## config.mk

```make
export PLATFORM = ihp-sg13g2
export DESIGN_NAME = ilv_decim_accum
export DESIGN_NICKNAME = d
export VERILOG_FILES = /design/src/rtl/ilv_pkg.sv /design/src/rtl/ilv_acc_rf.sv /design/src/rtl/ilv_decim_accum.sv
export SDC_FILE = /design/constraint.sdc
export NUM_CORES = 1
export LEC_CHECK = 0
export BUFFER_PORTS_ARGS = -buffer_cell sg13g2_buf_2
export CAP_MARGIN = 40
export CORE_ASPECT_RATIO = 1.5
export CORE_MARGIN = 20
export CORE_UTILIZATION = 67
export DETAILED_ROUTE_END_ITERATION = 10
export MAX_ROUTING_LAYER = Metal4
export PLACE_DENSITY = 0.95
export SYNTH_ARGS = -nofsm -noshare
export SYNTH_HDL_FRONTEND = slang
export SYNTH_SLANG_ARGS = --single-unit
```

## constraint.sdc

```tcl
create_clock -name clk -period 7.58 [get_ports clk]
set_input_delay 1.516 -clock clk [delete_from_list [all_inputs] [get_ports clk]]
set_output_delay 1.516 -clock clk [all_outputs]
set_load 0.01 [all_outputs]
```

## src/rtl/ilv_pkg.sv

```systemverilog
// Shared definitions for the interleaved sample-stream stages: channel count and
// a width-generic saturating adder.
package ilv_pkg;
  localparam int CHANNELS = 32;
  localparam int CH_W     = $clog2(CHANNELS);
  localparam int SAT_W    = 64;

  typedef struct packed {
    logic             ovf;
    logic [SAT_W-1:0] sum;
  } sat_res_t;

  // a and b arrive sign-extended to SAT_W; the result is clamped to the signed w-bit range.
  function automatic sat_res_t sat_add(input logic signed [SAT_W-1:0] a,
                                       input logic signed [SAT_W-1:0] b,
                                       input int unsigned w);
    localparam logic signed [SAT_W:0] ONE = {{SAT_W{1'b0}}, 1'b1};
    logic signed [SAT_W:0] s, mx, mn;
    sat_res_t r;
    s  = {a[SAT_W-1], a} + {b[SAT_W-1], b};
    mx = (ONE <<< (w - 1)) - ONE;
    mn = -mx - ONE;
    r.ovf = 1'b0;
    r.sum = s[SAT_W-1:0];
    if (s > mx) begin
      r.ovf = 1'b1;
      r.sum = mx[SAT_W-1:0];
    end else if (s < mn) begin
      r.ovf = 1'b1;
      r.sum = mn[SAT_W-1:0];
    end
    return r;
  endfunction
endpackage

```

## src/rtl/ilv_acc_rf.sv

```systemverilog
// Per-channel accumulator storage: async read, sync write, no reset
// (frame 0 of every decimation window overwrites each entry).
module ilv_acc_rf #(
  parameter int DEPTH = 32,
  parameter int W     = 36
) (
  input  logic                     clk,
  input  logic                     we,
  input  logic [$clog2(DEPTH)-1:0] addr,
  input  logic [W-1:0]             wdata,
  output logic [W-1:0]             rdata
);
  logic [W-1:0] mem [DEPTH];

  always_ff @(posedge clk)
    if (we) mem[addr] <= wdata;

  // read-before-write: same-cycle read sees the old entry
  assign rdata = mem[addr];
endmodule

```

## src/rtl/ilv_decim_accum.sv

```systemverilog
// Interleaved integrate-and-dump decimator: one accumulator per channel, one
// tagged sum per channel every DECIM frames. Define ILV_SAT_EN for saturating sums.
module ilv_decim_accum #(
  parameter int CHANNELS = 32,
  parameter int DATA_W   = 32,
  parameter int DECIM    = 4,
  parameter int ACC_W    = 36
) (
  input  logic                        clk,
  input  logic                        rst_n,
  input  logic                        i_clr,
  input  logic                        srdyi,
  input  logic [DATA_W-1:0]           i_data,
  output logic                        srdyo,
  output logic [ACC_W-1:0]            o_data,
  output logic [$clog2(CHANNELS)-1:0] o_chan,
  output logic                        o_sof,
  output logic                        o_ovf
);
  import ilv_pkg::*;

  localparam int CW = $clog2(CHANNELS);
  localparam int FW = (DECIM > 1) ? $clog2(DECIM) : 1;

  logic [CW-1:0]    ch_cnt;
  logic [FW-1:0]    frm_cnt;
  logic             accept, ch_last, frm_first, frm_last, dump;
  logic [ACC_W-1:0] x, rd_data, sum;

  assign accept    = srdyi & ~i_clr;
  assign ch_last   = ch_cnt == CW'(CHANNELS - 1);
  assign frm_first = frm_cnt == '0;
  assign frm_last  = frm_cnt == FW'(DECIM - 1);
  assign dump      = accept & frm_last;
  assign x         = ACC_W'(signed'(i_data));

`ifdef ILV_SAT_EN
  logic [ACC_W-1:0] base;
  sat_res_t         res;
  logic             sum_ovf;

  assign base = frm_first ? '0 : rd_data;
  always_comb res = sat_add(SAT_W'(signed'(base)), SAT_W'(signed'(x)), ACC_W);
  assign sum     = res.sum[ACC_W-1:0];
  assign sum_ovf = res.ovf;

  always_ff @(posedge clk or negedge rst_n)
    if (!rst_n)                o_ovf <= 1'b0;
    else if (i_clr)            o_ovf <= 1'b0;
    else if (accept & sum_ovf) o_ovf <= 1'b1;
`else
  assign sum   = frm_first ? x : rd_data + x;
  assign o_ovf = 1'b0;
`endif

  ilv_acc_rf #(.DEPTH(CHANNELS), .W(ACC_W)) u_rf (
    .clk   (clk),
    .we    (accept),
    .addr  (ch_cnt),
    .wdata (sum),
    .rdata (rd_data)
  );

  always_ff @(posedge clk or negedge rst_n)
    if (!rst_n) begin
      ch_cnt  <= '0;
      frm_cnt <= '0;
    end else if (i_clr) begin
      ch_cnt  <= '0;
      frm_cnt <= '0;
    end else if (srdyi) begin
      ch_cnt <= ch_last ? '0 : ch_cnt + 1'b1;
      if (ch_last) frm_cnt <= frm_last ? '0 : frm_cnt + 1'b1;
    end

  // payload holds between pulses; only srdyo returns to 0
  always_ff @(posedge clk or negedge rst_n)
    if (!rst_n) begin
      srdyo  <= 1'b0;
      o_data <= '0;
      o_chan <= '0;
      o_sof  <= 1'b0;
    end else begin
      srdyo <= dump;
      if (dump) begin
        o_data <= sum;
        o_chan <= ch_cnt;
        o_sof  <= ch_cnt == '0;
      end
    end
endmodule

```

==> flow_summary.yaml, run 1 <==
critical_path:
  worst-r2r-cell-count: 26
  cp_data_arrival_time_ns: 6.63
  cpMaxStageDelayCell: "nor4_1"
  worstReg2RegEnd: "u_rf.mem[11][30]"
  crit_required_ns: 7.86
  r2r_setup_slack_ns: 1.23
  path_max_fanout: 8
  max_stage_delay_ns: 0.98
  end_kind: "flip-flop"
  path_class: "reg2reg"
  crit_top_cell: "buf_1"
  critPathBufInv: 10
  reg2reg_from: "ch_cnt[3]"
  startpoint_type: "flip-flop"
  critical-path-top-delay-family: "simple AND/OR/NAND/NOR gates"
drt:
  via_per_inst: 8.24
  drc: 0
  wl_metal3_um: 120000
  vias: 59700
  drt-total-wl_um: 332000
  wl_per_cell_um: 45.9
  wl_metal4_um: 79400
  firstDrtPassIters: 8
  ant_nets: 0
  wl_metal2_um: 133000
  drt-initial-drc-count: 9013
timing:
  period_needed_ns: 6.35
  max_freq_ghz: 0.157
  rsz0062_at_grt: "false"
  setup_violations: 0
  final_max_slew_viol_count: 0
  maxSlewHeadroom_pct: 48.6
  whs_ns: 0.282
  hold_viol: 0
  fin_skew_ns: 0.0469
  worst_slew_pin_slew_ns: 1.29
  min_period_over_period_pct: 83.8
  drv_fanout: 1
  fin_setup_tns_ns: 0
hold_path:
  whs_endpoint: "o_data[10]"
  min-delay-start: "o_data[10]"
  min-delay-path-class: "reg2reg"
  hold_depth: 2
power:
  p_leak_nw: 3290
  power_density_mw_per_mm2: 135
  ir_drop_mv: 2.96
  power_mw: 16.6
synth:
  synthSimpleGateAreaFrac_pct: 14.3
  ys_ff_latch: 1202
  synth.area.mux_share_pct: 10.8
  yosysUniqueCellTypes: 39
  synth_compound_area_share_pct: 11.7
  yosysWarnings: 1
  synth-xor-area-share_pct: 0.981
  synth.yosys.seq_area_share_pct: 55.3
  syn_area_mm2: 0.106
  netlist_instances: 5714
  avgSynthCellArea_um2: 18.6
  synth_comb_area_leader: "simple AND/OR/NAND/NOR gates"
die:
  tapCellCount: 0
  io_pins: 80
  die_y_um: 528
  die_area_mm2: 0.193
  start_util_pct: 67.7
  num_rows: 128
  die_x_um: 366
  core_mm2: 0.157
global_route:
  grt_pass1_vias: 54500
  grt_use_total_pct: 29.9
  grt_max_degree: 17
  gr-usage-metal3_pct: 27.4
  grt_pass1_wl_um: 476000
  overflow: 0
  grt_antenna_before_repair: 0
  grt_busiest_layer: "Metal2"
  use_metal4_pct: 9.36
  metal2_usage_pct: 53.4
placement:
  hpwlAfterDp_um: 196000
  placed_cells: 7031
  portBuffers: 78
  place.gp.congestion: 0.654
clock_tree:
  holdBufCountCts: 0
  root_buffer: "buf_16"
  cts_tree: "built"
  cts_resized: 0
  htree_levels: 5
  cts_buffer_depth: 4
  clock_sinks: 1202
  clk_pin_slew_ns: 0.03
  clock_latency_ns: 0.45
  cts_made_buffers: 200
  postCtsSetupBuffers: 0
run:
  maxCapViolCount: 0
cells_and_area:
  num-nets-final: 7269
  utilization_pct: 78.5
  drive_gt1_share_pct: 4.29
  area_delta_synth_final_pct: 15.9
  insertedDiodeCount: 0
  stdcell_count: 7241
status:
  status: "finished, violations left"
  violations: "max-fanout violations"
## worst reg2reg max path, delay by kind of cell (launching register included)
kind	cells	stage delay [ns]
buf+inv	10	2.22
simple gates	10	2.45
xor+xnor	1	0.27
compound gates	5	1.06
flops	1	0.19
## state kept, by name, summed over array words and instances (netlist names)
| name | cells |
|---|---|
| ch_cnt | 5 |
| frm_cnt | 2 |
| o_chan | 5 |
| o_data | 36 |
| o_sof | 1 |
| srdyo | 1 |
| u_rf.mem | 1152 |
## power breakdown
part	internal, mW	switching [mW]	total [mW]
combinational	0.509	0.907	1.42
clock	4.03	2.13	6.16
sequential	8.94	0.122	9.07
## how the worst max path moves through the flow
stage                    from                to  slack [ns]  depth (start not counted)
finish              ch_cnt[3]  u_rf.mem[11][30]        1.23                         26
global route        ch_cnt[3]  u_rf.mem[10][30]        1.03                         26
floorplan           i_data[0]  u_rf.mem[10][32]        4.13                         18
global placement    ch_cnt[1]  u_rf.mem[31][32]        2.43                         23
CTS                 ch_cnt[3]  u_rf.mem[10][30]        1.64                         26
detailed placement  ch_cnt[3]  u_rf.mem[20][32]        2.20                         24
## cells in the mapped netlist (all sizes together)
| cell | count | area (µm²) |
|---|---|---|
| a21o | 15 | 192 |
| a21oi | 38 | 356 |
| a221oi | 11 | 160 |
| a22oi | 72 | 781 |
| and2 | 31 | 281 |
| and3 | 2 | 25.4 |
| and4 | 20 | 290 |
| buf | 652 | 7060 |
| dfrbpq | 1202 | 58900 |
| inv | 50 | 272 |
| mux2 | 363 | 6590 |
| mux4 | 128 | 4880 |
| nand2 | 1269 | 9210 |
| nand2b | 22 | 210 |
| nand3 | 302 | 2740 |
| nand3b | 3 | 38.1 |
| nand4 | 87 | 947 |
| nor2 | 84 | 613 |
| nor2b | 16 | 145 |
| nor3 | 23 | 216 |
| nor4 | 26 | 414 |
| o21ai | 1213 | 11000 |
| or2 | 7 | 63.5 |
| or3 | 4 | 50.8 |
| tiehi | 1 | 7.26 |
| tielo | 1 | 7.26 |
| xnor2 | 60 | 871 |
| xor2 | 12 | 174 |
## cell type report
type                    instances  area (µm²)
clock buffers                 210        9530
inverters                      50         272
flip-flops and latches       1202       58900
tie cells                    1153        8370
fillers                      4403       33800
multi-input cells            3808       40300
repair buffers                818        6080
## stage by stage
step           worst slack [ns]  instance area (µm²)
2_1_floorplan              4.13               115000
3_3_place_gp               2.43               114000
3_5_place_dp               2.20               114000
6_report                   1.23               123000
5_1_grt                    1.03               123000
4_1_cts                    1.64               123000
## cell usage in the layout (no fill, tap or decap), drive strengths merged, types with 11 or more instances in the layout
| cell | netlist | layout |
|---|---|---|
| nand4 | 87 | 87 |
| nand2 | 1269 | 1269 |
| a22oi | 72 | 72 |
| mux4 | 128 | 128 |
| a21oi | 38 | 38 |
| xnor2 | 60 | 60 |
| mux2 | 363 | 363 |
| nor4 | 26 | 26 |
| nand3 | 302 | 302 |
| tiehi | 1 | 1152 |
| nor2b | 16 | 16 |
| nor3 | 23 | 23 |
| a221oi | 11 | 11 |
| nand2b | 22 | 22 |
| xor2 | 12 | 12 |
| dfrbpq | 1202 | 1202 |
| and4 | 20 | 20 |
| a21o | 15 | 15 |
| nor2 | 84 | 84 |
| buf | 652 | 1028 |
| and2 | 31 | 31 |
| o21ai | 1213 | 1213 |
| inv | 50 | 50 |
## logic make-up (layout without fill, tap and decap cells)
| family | after synthesis | count (layout) |
|---|---|---|
| flops | 1202 | 1202 |
| mux | 491 | 491 |
| simple gates | 1896 | 1896 |
| xor+xnor | 72 | 72 |
| other cells | 2 | 1153 |
| compound gates | 1349 | 1349 |
| buf+inv | 702 | 1078 |
## layer usage
layer   part of all wire [%]  vias up
Metal5                     0        -
Metal4                    24        0
Metal3                    36     9220
Metal2                    40    27800
Metal1                     -    22700
Power figures use the tool's default switching activity.
==> inputs of run 2 (changes only) <==
Settings changed: ABC_AREA set to 1, CORE_UTILIZATION 67 to 56, PLACE_DENSITY 0.95 to 0.88.
Clock period 7.58 ns to 5.7 ns, I/O delays scaled along.
==> flow_summary.yaml, run 2 <==
synth:
  synth.top_cells.by_area: "dfrbpq_1, a21oi_1, nor2_1"
  netlist_top_cells_count: "a21oi_1, dfrbpq_1, nor2_1"
  synth.area.mux_share_pct: 1.77
  avgSynthCellArea_um2: 17.7
  syn_area_mm2: 0.101
  synth_area_leader_cell: "dfrbpq_1"
  synth_top_area_share_pct: 58.1
  synthSimpleGateAreaFrac_pct: 14.0
  ys_ff_latch: 1202
  synth.yosys.seq_area_share_pct: 58.1
  yosysUniqueCellTypes: 37
  netlist_instances: 5737
  synth-xor-area-share_pct: 0.444
  yosysWarnings: 1
  yosys.cell_count.top_type: "a21oi_1"
  synth_ff_type: "dfrbpq_1"
  synth_comb_area_leader: "compound AO/OA/AOI/OAI gates"
  synth_compound_area_share_pct: 18.1
cells_and_area:
  final_common_cell: "a21oi_1"
  area_delta_synth_final_pct: 17.0
  layout_common_cells: "a21oi_1, dfrbpq_1, nor2_1"
  largest_reg_flops: 1152
  reg_top3: "u_rf.mem (1152), o_data (36)"
  num-nets-final: 7375
  nFillCells: 7783
  drive_gt1_share_pct: 6.51
  largest-register: "u_rf.mem"
clock_tree:
  cts_buffer_depth: 4
  postCtsSetupBuffers: 0
  clock_sinks: 1202
  cts_resized: 0
  cts_tree: "built"
  holdBufCountCts: 0
  clk_pin_slew_ns: 0.02
  root_buffer: "buf_16"
  clock_latency_ns: 0.42
  cts_made_buffers: 200
  htree_levels: 5
timing:
  hold_viol: 0
  max_freq_ghz: 0.202
  maxSlewHeadroom_pct: 68.9
  worst_slew_pin_slew_ns: 0.781
  drv_fanout: 1
  final_max_slew_viol_count: 0
  whs_ns: 0.293
  period_needed_ns: 4.95
  fin_skew_ns: 0.0170
  setup_violations: 0
  rsz0062_at_grt: "false"
  min_period_over_period_pct: 86.8
  fin_setup_tns_ns: 0
global_route:
  grt_max_degree: 17
  grt_pass1_vias: 47800
  grt_use_total_pct: 20.2
  grt_pass1_wl_um: 374000
  grt_antenna_before_repair: 0
  overflow: 0
power:
  power_density_mw_per_mm2: 191
  ir_drop_mv: 16.2
  p_leak_nw: 4700
run:
  maxCapViolCount: 0
status:
  violations: "max-fanout violations"
  status: "finished, violations left"
hold_path:
  hold_depth: 2
  min-delay-path-class: "reg2reg"
critical_path:
  crit_required_ns: 6.00
  max_stage_delay_ns: 0.26
  path_class: "reg2reg"
  crit_top_cell: "nand2_2"
  worst-r2r-cell-count: 37
  cp_data_arrival_time_ns: 5.25
  cpMaxStageDelayCell: "buf_1"
  path_max_fanout: 8
  end_kind: "flip-flop"
  startpoint_type: "flip-flop"
die:
  io_pins: 80
  num_rows: 137
  start_util_pct: 56.4
  die_x_um: 387
  die_area_mm2: 0.217
  die_y_um: 561
  tapCellCount: 0
  core_mm2: 0.180
placement:
  portBuffers: 78
  hpwlAfterDp_um: 181000
  place.gp.congestion: 0.618
drt:
  firstDrtPassIters: 5
  drt-total-wl_um: 252000
  drt-initial-drc-count: 5679
  wl_per_cell_um: 34.3
  vias: 51300
  via_per_inst: 6.98
  ant_nets: 0
  drc: 0
run 2: changes by cell type in the layout (fill, tap and decap cells not counted), moves of 85 or more:
cell,previous run,this run
nor2_1,83,1176
mux4_1,128,0
mux2_1,363,99
nand2_1,1268,257
a22oi_1,72,549
nand3_1,302,52
o21ai_1,1213,21
nand4_1,87,2
nand2_2,1,105
a21oi_1,36,1340
run 2: worst paths after layout:
path	startpoint	slack (ns)	end
worst max-delay path	ch_cnt[0]	0.75	u_rf.mem[31][33]
worst min-delay path	o_data[35]	0.29	o_data[35]
worst max register to register	ch_cnt[0]	0.75	u_rf.mem[31][33]
worst min register to register	o_data[35]	0.29	o_data[35]
max in group asynchronous	rst_n	3.87	o_data[24]
min in group asynchronous	rst_n	0.97	o_chan[0]
run 2: power by group:
part	internal [mW]	switching, mW
clock	5.36	2.66
combinational	0.633	1.24
sequential	12.4	0.329
total	18.4	4.23
run 2: worst max-delay path: cells and delay by family, from the launching register on:
kind / cells / cell delay, ns
DFF: 1 / 0.24
and+or+nand+nor: 24 / 2.01
AOI/OAI and AO/OA: 3 / 0.42
buffers and inverters: 10 / 2.12
run 2: cell families after synthesis:
group	count (synthesis)
buffers and inverters	698
AOI/OAI and AO/OA	1916
muxes	99
DFF	1202
xor gates and xnor gates	31
and+or+nand+nor	1789
other	2
run 2: routing by layer:
| metal | wire (µm) | track usage, % | vias up |
|---|---|---|---|
| Metal2 | 122000 | 38.7 | 24400 |
| Metal3 | 97200 | 20.0 | 4175 |
| Metal5 | 0 | - | - |
| Metal1 | - | - | 22800 |
| Metal4 | 32900 | 2.05 | 0 |
run 2: per-stage QoR:
step	cells	setup slack, ns	instance area [µm²]	power (mW)	util, %
2_1_floorplan	6888	2.44	110000	14.1	-
3_3_place_gp	7137	1.20	109000	14.4	60.7
3_5_place_dp	7137	1.05	109000	14.5	60.7
4_1_cts	7347	0.883	119000	22.5	66.0
5_1_grt	7347	0.438	119000	23.1	66.0
6_report	7350	0.751	119000	22.6	66.0
run 2: final cells by class:
| cell class | count | area, µm² | share of cell area, % |
|---|---|---|---|
| inverters | 110 | 680 | 0.574 |
| multi-input cells | 3835 | 34800 | 29.4 |
| repair buffers | 837 | 6270 | 5.29 |
| flip-flops and latches | 1202 | 58900 | 49.7 |
| tie cells | 1153 | 8370 | 7.06 |
| clock buffers | 210 | 9530 | 8.03 |
| diodes | 3 | 16.3 | 0.0138 |
